File: config.mk
export PLATFORM = ihp-sg13g2
export DESIGN_NAME = irq_latency_meter
export DESIGN_NICKNAME = d
export VERILOG_FILES = /design/src/rtl/irq_latency_meter.sv
export SDC_FILE = /design/constraint.sdc
export NUM_CORES = 1
export LEC_CHECK = 0
export ABC_AREA = 1
export BUFFER_PORTS_ARGS = -buffer_cell sg13g2_buf_4
export CORE_UTILIZATION = 35
export CTS_CLUSTER_DIAMETER = 60
export DETAILED_ROUTE_END_ITERATION = 12
export HOLD_SLACK_MARGIN = 0.1
export PLACE_DENSITY = 0.49
export SYNTH_ARGS = -nofsm -noshare
export SYNTH_HDL_FRONTEND = slang
export SYNTH_SLANG_ARGS = --single-unit
File: constraint.sdc
create_clock -name clk -period 2.8 [get_ports clk]
set_input_delay 0.14 -clock clk [delete_from_list [all_inputs] [get_ports clk]]
set_output_delay 0.14 -clock clk [all_outputs]
set_load 0.05 [all_outputs]
File: src/rtl/irq_latency_meter.sv
// IRQ flag pulse-width meter: synchronizes an external flag, times each high pulse
// in clk cycles and exposes last/min/max/count/sum statistics over Avalon-MM.
module irq_latency_meter #(
    parameter int CNT_W       = 32,
    parameter int SYNC_STAGES = 2,
    parameter int MIN_PULSE   = 2
) (
    input  logic        clk,
    input  logic        reset_n,
    input  logic        irqflag_in,
    input  logic [2:0]  avs_address,
    input  logic        avs_read,
    input  logic        avs_write,
    input  logic [31:0] avs_writedata,
    output logic [31:0] avs_readdata,
    output logic        meas_busy
);

    typedef enum logic [1:0] {
        IDLE     = 2'd0,
        HIGH     = 2'd1,
        COMMIT   = 2'd2,
        WAIT_LOW = 2'd3
    } state_t;

    localparam logic [CNT_W-1:0] CNT_MAX = {CNT_W{1'b1}};
    localparam logic [CNT_W-1:0] MIN_LEN = CNT_W'(MIN_PULSE);

    function automatic logic [7:0] sat_inc8(input logic [7:0] v);
        return (v == 8'hFF) ? v : v + 8'd1;
    endfunction

    function automatic logic [31:0] sat_inc32(input logic [31:0] v);
        return (v == 32'hFFFF_FFFF) ? v : v + 32'd1;
    endfunction

    function automatic logic [CNT_W-1:0] sat_inc_cnt(input logic [CNT_W-1:0] v);
        return (v == CNT_MAX) ? v : v + CNT_W'(1);
    endfunction

    logic [SYNC_STAGES-1:0] sync_q;
    logic [SYNC_STAGES-1:0] prime_q;
    logic                   s_d_q;
    logic                   armed_q;
    logic                   s;
    logic                   rise;
    logic                   fall;

    state_t           state_q, state_d;
    logic [CNT_W-1:0] cnt_q, cnt_d;
    logic             commit;
    logic             ovf_hit;

    logic [CNT_W-1:0] last_q;
    logic [CNT_W-1:0] min_q;
    logic [CNT_W-1:0] max_q;
    logic [31:0]      count_q;
    logic [63:0]      sum_q;
    logic [7:0]       glitch_q;
    logic             valid_q;
    logic             ovf_q;
    logic             enable_q;
    logic [31:0]      readdata_q;
    logic [31:0]      rd_mux;

    logic ctrl_wr;
    logic clr_req;
    logic dis_req;
    logic unused_wdata;

    assign ctrl_wr      = avs_write && (avs_address == 3'd7);
    assign clr_req      = ctrl_wr && avs_writedata[0];
    assign dis_req      = ctrl_wr && !avs_writedata[1];
    assign unused_wdata = ^avs_writedata[31:2];

    assign s    = sync_q[SYNC_STAGES-1];
    assign rise = s && !s_d_q;
    assign fall = !s && s_d_q;

    // prime_q marks when the synchronizer output reflects the real pin; a flag
    // already high at reset release must go low once before a rise is accepted.
    always_ff @(posedge clk or negedge reset_n) begin
        if (!reset_n) begin
            sync_q  <= '0;
            prime_q <= '0;
            s_d_q   <= 1'b0;
            armed_q <= 1'b0;
        end else begin
            sync_q  <= {sync_q[SYNC_STAGES-2:0], irqflag_in};
            prime_q <= {prime_q[SYNC_STAGES-2:0], 1'b1};
            s_d_q   <= s;
            if (prime_q[SYNC_STAGES-1] && !s) begin
                armed_q <= 1'b1;
            end
        end
    end

    always_ff @(posedge clk or negedge reset_n) begin
        if (!reset_n) begin
            state_q <= IDLE;
            cnt_q   <= '0;
        end else begin
            state_q <= state_d;
            cnt_q   <= cnt_d;
        end
    end

    always_comb begin
        state_d = state_q;
        cnt_d   = cnt_q;
        commit  = 1'b0;
        ovf_hit = 1'b0;
        case (state_q)
            IDLE: begin
                if (rise && armed_q && enable_q) begin
                    state_d = HIGH;
                    cnt_d   = CNT_W'(1);
                end
            end
            HIGH: begin
                if (clr_req || dis_req) begin
                    state_d = WAIT_LOW;
                end else if (fall) begin
                    state_d = COMMIT;
                end else begin
                    ovf_hit = (cnt_q == CNT_MAX);
                    cnt_d   = sat_inc_cnt(cnt_q);
                end
            end
            COMMIT: begin
                commit  = 1'b1;
                state_d = IDLE;
            end
            WAIT_LOW: begin
                if (!s) begin
                    state_d = IDLE;
                end
            end
            default: state_d = IDLE;
        endcase
    end

    assign meas_busy = (state_q == HIGH);

    // A clear in the same cycle as COMMIT takes priority and drops that sample.
    always_ff @(posedge clk or negedge reset_n) begin
        if (!reset_n) begin
            last_q   <= '0;
            min_q    <= CNT_MAX;
            max_q    <= '0;
            count_q  <= '0;
            sum_q    <= '0;
            glitch_q <= '0;
            valid_q  <= 1'b0;
            ovf_q    <= 1'b0;
            enable_q <= 1'b1;
        end else begin
            if (ctrl_wr) begin
                enable_q <= avs_writedata[1];
            end
            if (clr_req) begin
                last_q   <= '0;
                min_q    <= CNT_MAX;
                max_q    <= '0;
                count_q  <= '0;
                sum_q    <= '0;
                glitch_q <= '0;
                valid_q  <= 1'b0;
                ovf_q    <= 1'b0;
            end else begin
                if (ovf_hit) begin
                    ovf_q <= 1'b1;
                end
                if (commit) begin
                    if (cnt_q >= MIN_LEN) begin
                        last_q  <= cnt_q;
                        min_q   <= (cnt_q < min_q) ? cnt_q : min_q;
                        max_q   <= (cnt_q > max_q) ? cnt_q : max_q;
                        count_q <= sat_inc32(count_q);
                        sum_q   <= sum_q + 64'(cnt_q);
                        valid_q <= 1'b1;
                    end else begin
                        glitch_q <= sat_inc8(glitch_q);
                    end
                end
            end
        end
    end

    always_comb begin
        rd_mux = '0;
        case (avs_address)
            3'd0:    rd_mux = {16'd0, glitch_q, 4'd0, meas_busy, enable_q, ovf_q, valid_q};
            3'd1:    rd_mux = 32'(last_q);
            3'd2:    rd_mux = 32'(min_q);
            3'd3:    rd_mux = 32'(max_q);
            3'd4:    rd_mux = count_q;
            3'd5:    rd_mux = sum_q[31:0];
            3'd6:    rd_mux = sum_q[63:32];
            default: rd_mux = '0;
        endcase
    end

    always_ff @(posedge clk or negedge reset_n) begin
        if (!reset_n) begin
            readdata_q <= '0;
        end else begin
            readdata_q <= avs_read ? rd_mux : 32'd0;
        end
    end

    assign avs_readdata = readdata_q;

endmodule
File: ihp-sg13g2_excerpts/config.mk
# From ihp-sg13g2/config.mk (excerpt)
# The design's config.mk overrides what is set with ?=.
export DONT_USE_CELLS += \
sg13g2_lgcp_1 \
sg13g2_sighold \
sg13g2_slgcp_1 \
sg13g2_dfrbp_2
export CORE_MARGIN ?= 17.5
export PLACE_DENSITY ?= 0.65
export MIN_ROUTING_LAYER    ?= Metal2
export MAX_ROUTING_LAYER    ?= Metal5
File: ihp-sg13g2_excerpts/tech.lef
# From ihp-sg13g2/lef/sg13g2_tech.lef (excerpt)
LAYER Metal2
  TYPE ROUTING ;
  DIRECTION VERTICAL ;
  PITCH 0.48 ;
  WIDTH 0.20 ;
END Metal2
LAYER Metal3
  TYPE ROUTING ;
  DIRECTION HORIZONTAL ;
  PITCH 0.42 ;
  WIDTH 0.20 ;
END Metal3
LAYER Metal4
  TYPE ROUTING ;
  DIRECTION VERTICAL ;
  PITCH 0.48 ;
  WIDTH 0.20 ;
END Metal4
LAYER Metal5
  TYPE ROUTING ;
  DIRECTION HORIZONTAL ;
  PITCH 0.42 ;
  WIDTH 0.20 ;
END Metal5
# From ihp-sg13g2/lef/sg13g2_stdcell.lef (excerpt)
SITE CoreSite
  CLASS CORE ;
  SIZE 0.48 BY 3.78 ;
END CoreSite
File: ihp-sg13g2_excerpts/setRC.tcl
# From ihp-sg13g2/setRC.tcl (excerpt)
# kohm/um and pF/um, for estimates until the routed wires are extracted.
set_layer_rc -layer Metal2 -resistance 2.53519E-03 -capacitance 1.69121E-04
set_layer_rc -layer Metal3 -resistance 1.54329E-03 -capacitance 1.82832E-04
set_layer_rc -layer Metal4 -resistance 6.31424E-04 -capacitance 1.66454E-04
set_layer_rc -layer Metal5 -resistance 6.84051E-04 -capacitance 8.57431E-05
set_wire_rc -signal -resistance 2.07259E-03 -capacitance 1.73072E-04
set_wire_rc -clock -resistance 2.48603E-03 -capacitance 1.44812E-04
File: ihp-sg13g2_excerpts/cells.lib
/* An excerpt, not the whole library; the values are those that the flow read. Cells: for some kinds
   of gate, the type with the most total area after synthesis of run 1. Some cells of the worst
   setup path after synthesis of run 1 are included. Delay tables are given for some arcs of that
   path. The other tables are samples, cut to their first index points. Everything else is left out.
   */
/* ihp-sg13g2/lib/sg13g2_stdcell_typ_1p20V_25C.lib */
library (sg13g2_stdcell_typ_1p20V_25C) {
  delay_model : table_lookup;
  capacitive_load_unit (1,pf);
  leakage_power_unit : "1pW";
  time_unit : "1ns";
  voltage_unit : "1V";
  input_threshold_pct_fall : 50;
  input_threshold_pct_rise : 50;
  nom_temperature : 25;
  nom_voltage : 1.2;
  output_threshold_pct_fall : 50;
  output_threshold_pct_rise : 50;
  slew_lower_threshold_pct_fall : 20;
  slew_lower_threshold_pct_rise : 20;
  slew_upper_threshold_pct_fall : 80;
  slew_upper_threshold_pct_rise : 80;
  operating_conditions (sg13g2_stdcell_typ_1p20V_25C) {
    process : 1;
    temperature : 25;
    voltage : 1.2;
  }
  power_lut_template (POWER_7x7ds1) {
    variable_1 : input_transition_time;
    variable_2 : total_output_net_capacitance;
  }
  lu_table_template (TIMING_DELAY_7x7ds1) {
    variable_1 : input_net_transition;
    variable_2 : total_output_net_capacitance;
  }
  power_lut_template (passive_POWER_7x1ds1) {
    variable_1 : input_transition_time;
  }
  cell (sg13g2_buf_8) {
    area : 23.5872;
    pin (X) {
      direction : "output";
      function : "A";
      max_capacitance : 2.4;
      timing () {
        related_pin : "A";
        timing_sense : positive_unate;
        timing_type : combinational;
        cell_rise (TIMING_DELAY_7x7ds1) {
          index_1 ("0.0186, 0.0966, 0.174, 0.3294, 0.6408, 1.263, 2.5074");
          index_2 ("0.001, 0.1872, 0.312, 0.5184, 0.864, 1.44, 2.4");
          values ( \
            "0.0558704, 0.128711, 0.172578, 0.244419, 0.365035, 0.565099, 0.898737", \
            "0.0936785, 0.167695, 0.211413, 0.283443, 0.403843, 0.604508, 0.938082", \
            "0.118276, 0.194256, 0.23788, 0.309986, 0.430223, 0.630608, 0.964049", \
            "0.153844, 0.234287, 0.277558, 0.348997, 0.468887, 0.668695, 1.00243", \
            "0.202884, 0.292883, 0.335451, 0.406911, 0.526009, 0.725633, 1.05896", \
            "0.269509, 0.377137, 0.419155, 0.489546, 0.608051, 0.806617, 1.13888", \
            "0.359444, 0.487487, 0.536873, 0.606497, 0.725066, 0.923544, 1.25452" \
          );
        }
      }
    }
    pin (A) {
      direction : "input";
      capacitance : 0.00856578;
    }
  }
  cell (sg13g2_dfrbpq_1) {
    area : 48.9888;
    cell_leakage_power : 510.516;
    pin (Q) {
      direction : "output";
      function : "IQ";
      max_capacitance : 0.3;
    }
    pin (CLK) {
      direction : "input";
      capacitance : 0.00276968;
      internal_power () {
        rise_power (passive_POWER_7x1ds1) {
          index_1 ("0.0186, 0.0966");
          values ( \
            "0.0110468, 0.0106605" \
          );
        }
      }
    }
    pin (D) {
      direction : "input";
      capacitance : 0.00141962;
    }
    pin (RESET_B) {
      direction : "input";
      capacitance : 0.00508666;
    }
    ff (IQ,IQN) {
      clear : "RESET_B'";
      clocked_on : "CLK";
      next_state : "D";
    }
  }
  cell (sg13g2_nand2_1) {
    area : 7.2576;
    cell_leakage_power : 81.2456;
    pin (Y) {
      direction : "output";
      function : "!(A*B)";
      max_capacitance : 0.3;
      internal_power () {
        related_pin : "B";
        rise_power (POWER_7x7ds1) {
          index_1 ("0.0186, 0.0966, 0.174");
          index_2 ("0.001, 0.0234");
          values ( \
            "0.00191815, 0.00206323", \
            "0.00176814, 0.00192937", \
            "0.00188254, 0.00186873" \
          );
        }
      }
    }
    pin (A) {
      direction : "input";
      capacitance : 0.00288593;
    }
    pin (B) {
      direction : "input";
      capacitance : 0.00297812;
    }
  }
  cell (sg13g2_nor2_1) {
    area : 7.2576;
    cell_leakage_power : 82.9235;
    pin (Y) {
      direction : "output";
      function : "!(A+B)";
      max_capacitance : 0.3;
    }
    pin (A) {
      direction : "input";
      capacitance : 0.00304068;
    }
    pin (B) {
      direction : "input";
      capacitance : 0.00291906;
    }
  }
  cell (sg13g2_nor3_2) {
    area : 16.3296;
    pin (Y) {
      direction : "output";
      function : "!(A+B+C)";
      max_capacitance : 0.6;
      timing () {
        related_pin : "C";
        timing_sense : negative_unate;
        timing_type : combinational;
        cell_rise (TIMING_DELAY_7x7ds1) {
          index_1 ("0.0186, 0.0966, 0.174, 0.3294, 0.6408, 1.263, 2.5074");
          index_2 ("0.001, 0.0468, 0.078, 0.1296, 0.216, 0.36, 0.6");
          values ( \
            "0.0462979, 0.253526, 0.390759, 0.617562, 0.997037, 1.62928, 2.68308", \
            "0.0695274, 0.282839, 0.420789, 0.648393, 1.02916, 1.66096, 2.71514", \
            "0.0837911, 0.313448, 0.451341, 0.678827, 1.05892, 1.69223, 2.74592", \
            "0.103388, 0.372808, 0.514885, 0.74282, 1.1224, 1.75539, 2.80949", \
            "0.131708, 0.469908, 0.631673, 0.872589, 1.25616, 1.88833, 2.94145", \
            "0.171893, 0.606864, 0.806901, 1.08925, 1.50625, 2.1514, 3.20189", \
            "0.229713, 0.794729, 1.05377, 1.40776, 1.91268, 2.63493, 3.73142" \
          );
        }
      }
    }
    pin (A) {
      direction : "input";
      capacitance : 0.00575969;
    }
    pin (B) {
      direction : "input";
      capacitance : 0.0057518;
    }
    pin (C) {
      direction : "input";
      capacitance : 0.00557185;
    }
  }
}
---- Word level (Yosys, flattened, before mapping) ----
Index checks and enable logic that the tools add are counted.
operators by class
  mux-type cells .......................... 43
  $add $sub $neg .......................... 4
  equal/unequal tests ..................... 22
  reductions and logical operators ........ 27
  $lt $le $gt $ge ......................... 3
operators with widths
  operator               number
  $mux 32                20
  $pmux 32 s7            1
  $mux 64                3
  $add 32x1->32 const B  2
  $add 64x32->64         1
  $eq 32x32->1 const B   2
  $pmux 32 s2            1
  $ge 32x2->1 const B    1
  $gt 32x32->1           1
  $lt 32x32->1           1
  $mux 8                 4
  $ne 2x2->1 const B     8
  $reduce_and 3->1       5
  $eq 3x3->1 const B     4
  $reduce_bool 2->1      6
  $mux 1                 9
  $add 8x1->8 const B    1
  $eq 8x8->1 const B     1
  $logic_and 1x1->1      8
  $mux 2                 4
  $pmux 2 s4             1
  $eq 3x2->1 const B     2
  $reduce_and 5->1       1
  $eq 2x2->1 const B     2
  other kinds (8)        10
storage, ports and cells
  bits in registers ....................... 275
  output and inout port bits .............. 33
  word-level logic and storage cells ...... 115
  bits of input ports ..................... 40

---- Longest topological paths before layout ----
Gate-level depths: netlist of run 1.
  depth in word-level cells ............... 8
  gate-level depth with buffers ........... 31

---- Worst setup path after synthesis of run 1 ----
No wires, ideal clock.
  kind .................................... reg2reg
  from .................................... register cnt_q[0]
  to ...................................... register cnt_q[14]
  data required time ...................... 2.681 ns
  setup time .............................. 0.119 ns
  path buffers ............................ 4
  cell stages (with the launch flop) ...... 25
  period minus slack after synthesis ...... 2.765 ns
  setup slack ............................. 0.035 ns
  data arrival time ....................... 2.646 ns
  cell sequence ........................... dfrbpq_1 -> buf_16 -> nand2_2 -> nor3_2 -> nand2_2 -> nor2_2 -> nand2_2 -> nor3_2 -> nand4_1 -> nor3_2 -> nand4_1 -> nor3_2 -> nand4_1 -> nor3_2 -> nand4_1 -> nor3_2 -> nand4_1 -> nand2_2 -> nand2_2 -> buf_4 -> nand2_2 -> buf_8 -> buf_16 -> nand2_2 -> nand2_2
between the ends
  cells in the longest elaborated chain, start to end .. 5
  elaborated cells between the ends (all ways) .. 8
  classes of those cells .................. 1 x add/sub; 2 x eq/ne; 4 x mux; 1 x reduce/logical
ends and longest elaborated chain
  what                    line  source
  from (decl)             50    logic [CNT_W-1:0] cnt_q, cnt_d;
  from (signal assigned)  104   cnt_q <= cnt_d;
  $add 32x1->32           38    return (v == CNT_MAX) ? v : v + CNT_W'(1);
  $mux 32                 38
  $mux 32                 123   end else if (fall) begin
  $mux 32                 121   if (clr_req || dis_req) begin
  $pmux 32 s2             113   case (state_q)
Several ways; a longest one is shown, not always the timed one. The select of a mux whose other input is x is not followed.
A chain may end at the register's enable or synchronous reset.

---- Final worst setup path of run 1 ----
  from .................................... register count_q[1]
  to ...................................... register count_q[16]
between the ends
  cells in the longest elaborated chain, start to end .. 5
  elaborated cells between the ends (all ways) .. 8
  classes of those cells .................. 1 x add/sub; 2 x eq/ne; 4 x mux; 1 x reduce/logical
ends and longest elaborated chain
  what                    line  source
  from (decl)             57    logic [31:0] count_q;
  from (signal assigned)  179   count_q <= sat_inc32(count_q);
  $add 32x1->32           34    return (v == 32'hFFFF_FFFF) ? v : v + 32'd1;
  $mux 32                 34
  $mux 32                 175   if (cnt_q >= MIN_LEN) begin
  $mux 32                 174   if (commit) begin
  $mux 32                 161   if (clr_req) begin
Several ways; a longest one is shown, not always the timed one. The select of a mux whose other input is x is not followed.

---- Use of the excerpt's cells after synthesis of run 1 ----
cells by type
  cell type                      number  total area (µm²)
  dfrbpq_1                       275     13,471.9
  nand2_1                        376     2,728.9
  nor2_1                         252     1,828.9
  buf_8                          6       141.5
  nor3_2                         6       98.0
  types not in the excerpt (27)  1,264   11,391.8
  total                          2,179   29,661.0

---- Cell delays on the worst setup path before layout of run 1 ----
No wires, ideal clock.
launch
  kind .................................... reg2reg
  clock arrival at the launching flip-flop .. 0.0000 ns
arc by arc
  cell type  arc     transitions  slew at the input (ns)  fanout  output load (pF)  cell delay (ns)
  dfrbpq_1   CLK->Q  rise->rise   0.0000                  1       0.0173            0.1948
  buf_16     A->X    rise->rise   0.0798                  9       0.0302            0.0914
  nand2_2    B->Y    rise->fall   0.0243                  3       0.0111            0.0574
  nor3_2     C->Y    fall->rise   0.0460                  3       0.0117            0.1033
  nand2_2    A->Y    rise->fall   0.1118                  2       0.0083            0.0710
  nor2_2     B->Y    fall->rise   0.0528                  3       0.0117            0.0754
  nand2_2    A->Y    rise->fall   0.0708                  3       0.0111            0.0669
  nor3_2     C->Y    fall->rise   0.0535                  4       0.0118            0.1064
  nand4_1    A->Y    rise->fall   0.1137                  3       0.0111            0.1725
  nor3_2     C->Y    fall->rise   0.1648                  4       0.0118            0.1360
  nand4_1    A->Y    rise->fall   0.1287                  3       0.0111            0.1773
  nor3_2     C->Y    fall->rise   0.1670                  4       0.0118            0.1365
  nand4_1    A->Y    rise->fall   0.1290                  3       0.0111            0.1774
  nor3_2     C->Y    fall->rise   0.1670                  4       0.0118            0.1365
  nand4_1    A->Y    rise->fall   0.1290                  3       0.0111            0.1774
  nor3_2     C->Y    fall->rise   0.1670                  4       0.0118            0.1365
  nand4_1    A->Y    rise->fall   0.1290                  3       0.0112            0.1786
  nand2_2    A->Y    fall->rise   0.1683                  1       0.0057            0.0588
  nand2_2    A->Y    rise->fall   0.0484                  1       0.0036            0.0418
  buf_4      A->X    fall->fall   0.0385                  6       0.0219            0.0865
  nand2_2    A->Y    fall->rise   0.0322                  1       0.0087            0.0355
  buf_8      A->X    rise->rise   0.0318                  5       0.0579            0.0846
  buf_16     A->X    rise->rise   0.0424                  10      0.0568            0.0786
  nand2_2    A->Y    rise->fall   0.0290                  1       0.0055            0.0407
  nand2_2    A->Y    fall->rise   0.0323                  1       0.0014            0.0243
end of the path
  data arrival time ....................... 2.6461 ns
  data required time ...................... 2.6813 ns
  setup slack ............................. 0.0353 ns

==> results of run 1 <==
-- layer usage --
metal | global-route usage | vias up
Metal1 | - | 8086
Metal2 | 0.216 | 7272
Metal3 | 0.168 | 338
Metal4 | 0.000798 | 0
Metal5 | 0 | -
-- synthesized netlist by cell type, drive strengths merged --
library cell / n / share of area
xor2: 4 / 0.0020
nand3: 119 / 0.036
and3: 3 / 0.0013
nor4: 24 / 0.0088
tiehi: 1 / 0.00024
nor3: 98 / 0.031
nand3b: 6 / 0.0026
a21oi: 131 / 0.040
and2: 33 / 0.010
o21ai: 180 / 0.055
nor2b: 30 / 0.0098
nand4: 22 / 0.0081
buf: 138 / 0.052
a21o: 15 / 0.0064
xnor2: 12 / 0.0059
nand2b: 24 / 0.0073
inv: 263 / 0.049
dfrbpq: 275 / 0.45
a22oi: 69 / 0.025
nor2: 256 / 0.063
nand2: 452 / 0.12
a221oi: 24 / 0.012
-- worst paths after layout --
kind                                         end  depth (start not counted)  startpoint  slack (ns)
worst min-delay path            avs_readdata[20]                          3    avs_read        0.16
min in group asynchronous              cnt_q[23]                          2     reset_n        0.46
worst max register to register       count_q[16]                         36  count_q[1]       -0.05
worst min register to register        prime_q[1]                          0  prime_q[0]        0.19
max in group asynchronous              sum_q[10]                          6     reset_n        1.32
worst max-delay path                 count_q[16]                         36  count_q[1]       -0.05
-- stage by stage --
stage	utilization	TNS (ns)	cell area, um^2	hold slack, ns
floorplan	-	0	29700	0.172
global placement	0.382	-0.0658	31900	0.184
detailed placement	0.382	-1.78	31900	0.184
CTS	0.420	0	35100	0.109
global route	0.430	-9.42	35900	0.133
finish	0.430	-0.0459	35900	0.158
-- final cells by class --
class                      instances  area (um^2)  area share
sequential                       275        13500       0.375
multi-input combinational       1502        13400       0.373
clock inverter                    16          103     0.00288
inverter                         263         1460      0.0407
timing repair buffer             430         4490       0.125
clock buffer                      68         2950      0.0823
tie                                1         7.26    0.000202
-- sequential cells by signal (all words and copies together), names as in the netlist --
register,flops
armed_q,1
s_d_q,1
valid_q,1
sync_q,2
cnt_q,32
state_q,2
max_q,32
sum_q,64
ovf_q,1
min_q,32
prime_q,2
count_q,32
last_q,32
glitch_q,8
avs_readdata,32
enable_q,1
-- layout by cell type (no fill, tap or decap), drive strengths merged, types with 24 or more instances in the layout --
cell type and n:
nor2b 30, buf 495, dfrbpq 275, o21ai 180, a22oi 69, and2 33
nor2 256, inv 279, nand2 452, a21oi 131, nand2b 24, a221oi 24
nand3 119, nor3 98, nor4 24
-- power by group --
part	internal, mW	switching [mW]	total (mW)
Sequential	6.49	0.458	6.95
Combinational	1.05	1.48	2.52
Clock	3.39	1.48	4.88
Total	10.9	3.42	14.4
-- repair_timing --
item / in CTS / in global routing
pin swaps: 2 / 28
setup buffers: 5 / 53
gates cloned: 0 / 0
gates resized for setup: 6 / 71
hold buffers: 3 / 0
setup endpoints to repair: 50 / 92
endpoints found under the hold margin: 3 / 0
-- kinds of logic after synthesis --
family / count (synthesis) / synth area share
flip-flops: 275 / 0.454
AO/OA/AOI/OAI: 419 / 0.139
buffers and inverters: 401 / 0.100
other: 1 / 0.000245
AND/OR/NAND/NOR: 1067 / 0.299
XOR/XNOR: 16 / 0.00783
-- critical path, delay by kind of cell (launching register included) --
kind                   cells  cell delay [ns]
and+or+nand+nor           15             1.11
AOI/OAI and AO/OA          1             0.06
buffers and inverters     20             1.34
DFF                        1             0.18
==> flow_metrics.tcl, run 1 <==
set metrics [dict create \
    instances_no_fill 2555 \
    vias 15700 \
    ys_warn_count 1 \
    gr-total-overflow 0 \
    drive_gt1_frac 0.138 \
    min_path_type "input port to flip-flop" \
    total_power_mw 14.4 \
    cts_tree "built" \
    p_leak_nw 3180 \
    ys_seq_area_frac 0.454 \
    numCtsBuffers 52 \
    hold_viol 0 \
    worstPathRequired_ns 2.95 \
    finClkSkew_ns 0.00878 \
    wirelength_mm 78.6 \
    fillers 5180 \
    post_drt_wl_per_cell_um 30.8 \
    route.detailed.drc 0 \
    final_max_slew_viol_count 0 \
    drt_pass1_iterations 4 \
    grt_max_degree 9 \
    finalSetupViolations 1 \
    violations "setup timing" \
    gp_congestion 0.487 \
    critical_path_class "flip-flop to flip-flop" \
    clkSinkCount 275 \
    grt_pass1_vias 15700 \
    crit_fanout 2 \
    viasPerCell 6.14 \
    cp_slowest_cell "dfrbpq_1" \
    rsz0062_at_grt "yes" \
    htreeDepth 3 \
    synthesis.nets 2219 \
    ant_nets 0 \
    maxUsedRoutingLayer "Metal4" \
    cap_violations 0 \
    syn_area_um2 29700 \
    metal3_length_mm 38.3 \
    grt_pass1_wl_mm 116 \
    root_buffer "buf_16" \
    track_usage 0.0951 \
    clockBufferDepth 3 \
    clkLatencyLatePin_ns 0.28 \
    taps 0 \
    wl_metal4_mm 2.17 \
    post-route-period-util 1.02 \
    cp-end-kind "flip-flop" \
    fin_ws_ns -0.0459 \
    syn_to_final_growth_pct 21.0 \
    cp_slowest_stage_delay_ns 0.18 \
    die-area_um2 106000 \
    cp_common_cell "buf_1" \
    wl_metal2_mm 38.2 \
    drt-initial-drc-count 856 \
    run_status "finished, violations left" \
    post-dp-hpwl_mm 63.0 \
    worstMarginPinSlew_ns 0.627 \
    fanout_violations 0 \
    yosys_register_bits 275 \
    num_antenna_cells 0 \
    fin_nets 2565 \
    die_y_um 326 \
    antenna_found_initial 1 \
    place_ws_ns -0.188 \
    arrival_ns 3.00 \
    place_inst 2414 \
    power_density_nw_per_um2 400 \
    synth_area_per_cell_um2 13.6 \
    slew-limit-headroom 0.750 \
    synth_cell_types 32 \
    startpoint_type "flip-flop" \
    fin_crit_ns 2.85 \
    portBuffers 42 \
    num_rows 76 \
    max_freq_ghz 0.351 \
    synthCells 2179 \
    ir_worst_vdd_uv 22300 \
    start_util 0.356 \
    fp.coreArea_um2 83400 \
    ioPinCount 73 \
    clk_pin_slew_ns 0.02 \
    die_w_um 326 \
]
Power figures use the tool's default switching activity.
==> inputs of run 2 (changes only) <==
--- a/config.mk
+++ b/config.mk
@@ -11,7 +11,7 @@
 export CTS_CLUSTER_DIAMETER = 60
 export DETAILED_ROUTE_END_ITERATION = 12
 export HOLD_SLACK_MARGIN = 0.1
-export PLACE_DENSITY = 0.49
+export RECOVER_POWER = 100
 export SYNTH_ARGS = -nofsm -noshare
 export SYNTH_HDL_FRONTEND = slang
 export SYNTH_SLANG_ARGS = --single-unit
==> run 2 against run 1 <==
  * Largest power group unchanged
  * Flip-flop and latch count did not move
  * Non-clock buffer count fell by 64
  * Maximum frequency rose by 3.2%
  * Worst setup slack improved by 0.088 ns
  * The flow now finishes without violations
  * Combinational power fell by 6%
  * Largest cell class is now multi-input gates
  * Utilization fell by 2.1 points
  * Wire length fell by 7.3%
==> flow_metrics.tcl, run 2 (synthesized netlist as in run 1, its figures left out) <==
set metrics [dict create \
    run_status "completed" \
    slew-limit-headroom 0.817 \
    final_max_slew_viol_count 0 \
    worstPathRequired_ns 2.93 \
    finalSetupTns_ns 0 \
    drt_pass1_iterations 5 \
    cp-end-kind "flip-flop" \
    crit_family "simple AND/OR/NAND/NOR gates" \
    fin_crit_ns 2.76 \
    root_buffer "buf_16" \
    gp_congestion 0.493 \
    track_usage 0.0875 \
    cp_slowest_cell "dfrbpq_1" \
    path_buf_inv 3 \
    wirelength_mm 72.8 \
    start_util 0.356 \
    post_drt_wl_per_cell_um 29.5 \
    route.detailed.drc 0 \
    startpoint_type "flip-flop" \
    layout_commonest_cell "nand2_1" \
    ant_nets 0 \
    grt_pass1_vias 15400 \
    total_power_mw 13.3 \
    max_freq_ghz 0.363 \
    die_w_um 326 \
    fanout_violations 0 \
    vias 15900 \
    grt_max_degree 9 \
    num_rows 76 \
    rsz0062_at_grt "yes" \
    drive_gt1_frac 0.114 \
    htreeDepth 3 \
    instances_no_fill 2470 \
    fin_ws_ns 0.0421 \
    ir_worst_vdd_uv 10800 \
    crit_fanout 8 \
    taps 0 \
    fp.coreArea_um2 83400 \
    ioPinCount 73 \
    fin_nets 2496 \
    drt-initial-drc-count 1152 \
    place_ws_ns -0.0187 \
    clk_pin_slew_ns 0.02 \
    cp_slowest_stage_delay_ns 0.18 \
    clockBufferDepth 3 \
    p_leak_nw 3260 \
    antenna_found_initial 0 \
    cp_common_cell "nand2_2" \
    power_density_nw_per_um2 389 \
    clkSinkCount 275 \
    top_register "sum_q" \
    arrival_ns 2.89 \
    cap_violations 0 \
    critical_path_class "flip-flop to flip-flop" \
    hold_viol 0 \
    numCtsBuffers 47 \
    die-area_um2 106000 \
    gr-total-overflow 0 \
    min_path_type "input port to flip-flop" \
    die_y_um 326 \
    finClkSkew_ns 0.00950 \
    grt_pass1_wl_mm 109 \
    num_antenna_cells 0 \
    place_inst 2368 \
    worstMarginPinSlew_ns 0.458 \
    post-dp-hpwl_mm 57.7 \
    portBuffers 42 \
    finalSetupViolations 0 \
    post-route-period-util 0.985 \
    clkLatencyLatePin_ns 0.27 \
    cts_tree "built" \
    utilization 0.409 \
    mostFrequentLayoutCells "nand2_1 (351), buf_1 (306), dfrbpq_1 (270)" \
    syn_to_final_growth_pct 15.1 \
    largest_reg_flops 64 \
    viasPerCell 6.43 \
]
[run 2: changes by cell type in the layout (fill, tap and decap cells not counted), sizes merged]
| cell | before | now |
|---|---|---|
| buf | 495 | 415 |
| inv | 279 | 273 |
| dlygate4sd2 | 0 | 1 |
[run 2: routing by layer]
metal | routed length (um) | GRT usage
Metal5 | 23 | 0
Metal2 | 35500 | 0.209
Metal4 | 3530 | 0.000359
Metal3 | 33800 | 0.147
[run 2: area by class of cell]
type	count	area, um^2
Fill cell	5221	49300
Sequential cell	275	13500
Inverter	263	1460
Clock inverter	10	67.1
Tie cell	1	7.26
Timing Repair Buffer	366	3320
Clock buffer	53	2320
Multi-Input combinational cell	1502	13500
[run 2: worst paths after layout]
check / start / end / slack [ns] / cells past startpoint
worst min register to register: prime_q[0] / prime_q[1] / 0.19 / 0
min in group asynchronous: reset_n / sum_q[17] / 0.66 / 2
max in group asynchronous: reset_n / cnt_q[7] / 1.10 / 6
worst max register to register: count_q[0] / count_q[2] / 0.04 / 30
worst min-delay path: avs_read / avs_readdata[22] / 0.18 / 3
worst max-delay path: count_q[0] / count_q[2] / 0.04 / 30
[run 2: power breakdown]
| group | switching [mW] | internal [mW] |
|---|---|---|
| sequential | 0.453 | 6.50 |
| clock | 1.30 | 2.66 |
| combinational | 1.46 | 0.914 |
| total | 3.22 | 10.1 |
[run 2: timing repair]
item,4_1_cts,5_1_grt
hold buffers,3,0
endpoints found under the hold margin,4,0
pin swaps,1,33
setup endpoints to repair,10,117
setup buffers,3,34
resized for setup,4,113
[run 2: metrics by stage]
stage / hold slack, ns / cell area, um^2
4_1_cts: 0.127 / 33600
2_1_floorplan: 0.172 / 29700
3_5_place_dp: 0.184 / 31100
5_1_grt: 0.131 / 34200
6_report: 0.177 / 34200
3_3_place_gp: 0.184 / 31100
[run 2: worst register-to-register path, delay by kind of cell (launching register included)]
family / cells / stage delay [ns]
simple gates: 26 / 2.08
buf+inv: 3 / 0.25
flops: 1 / 0.18
compound gates: 1 / 0.09
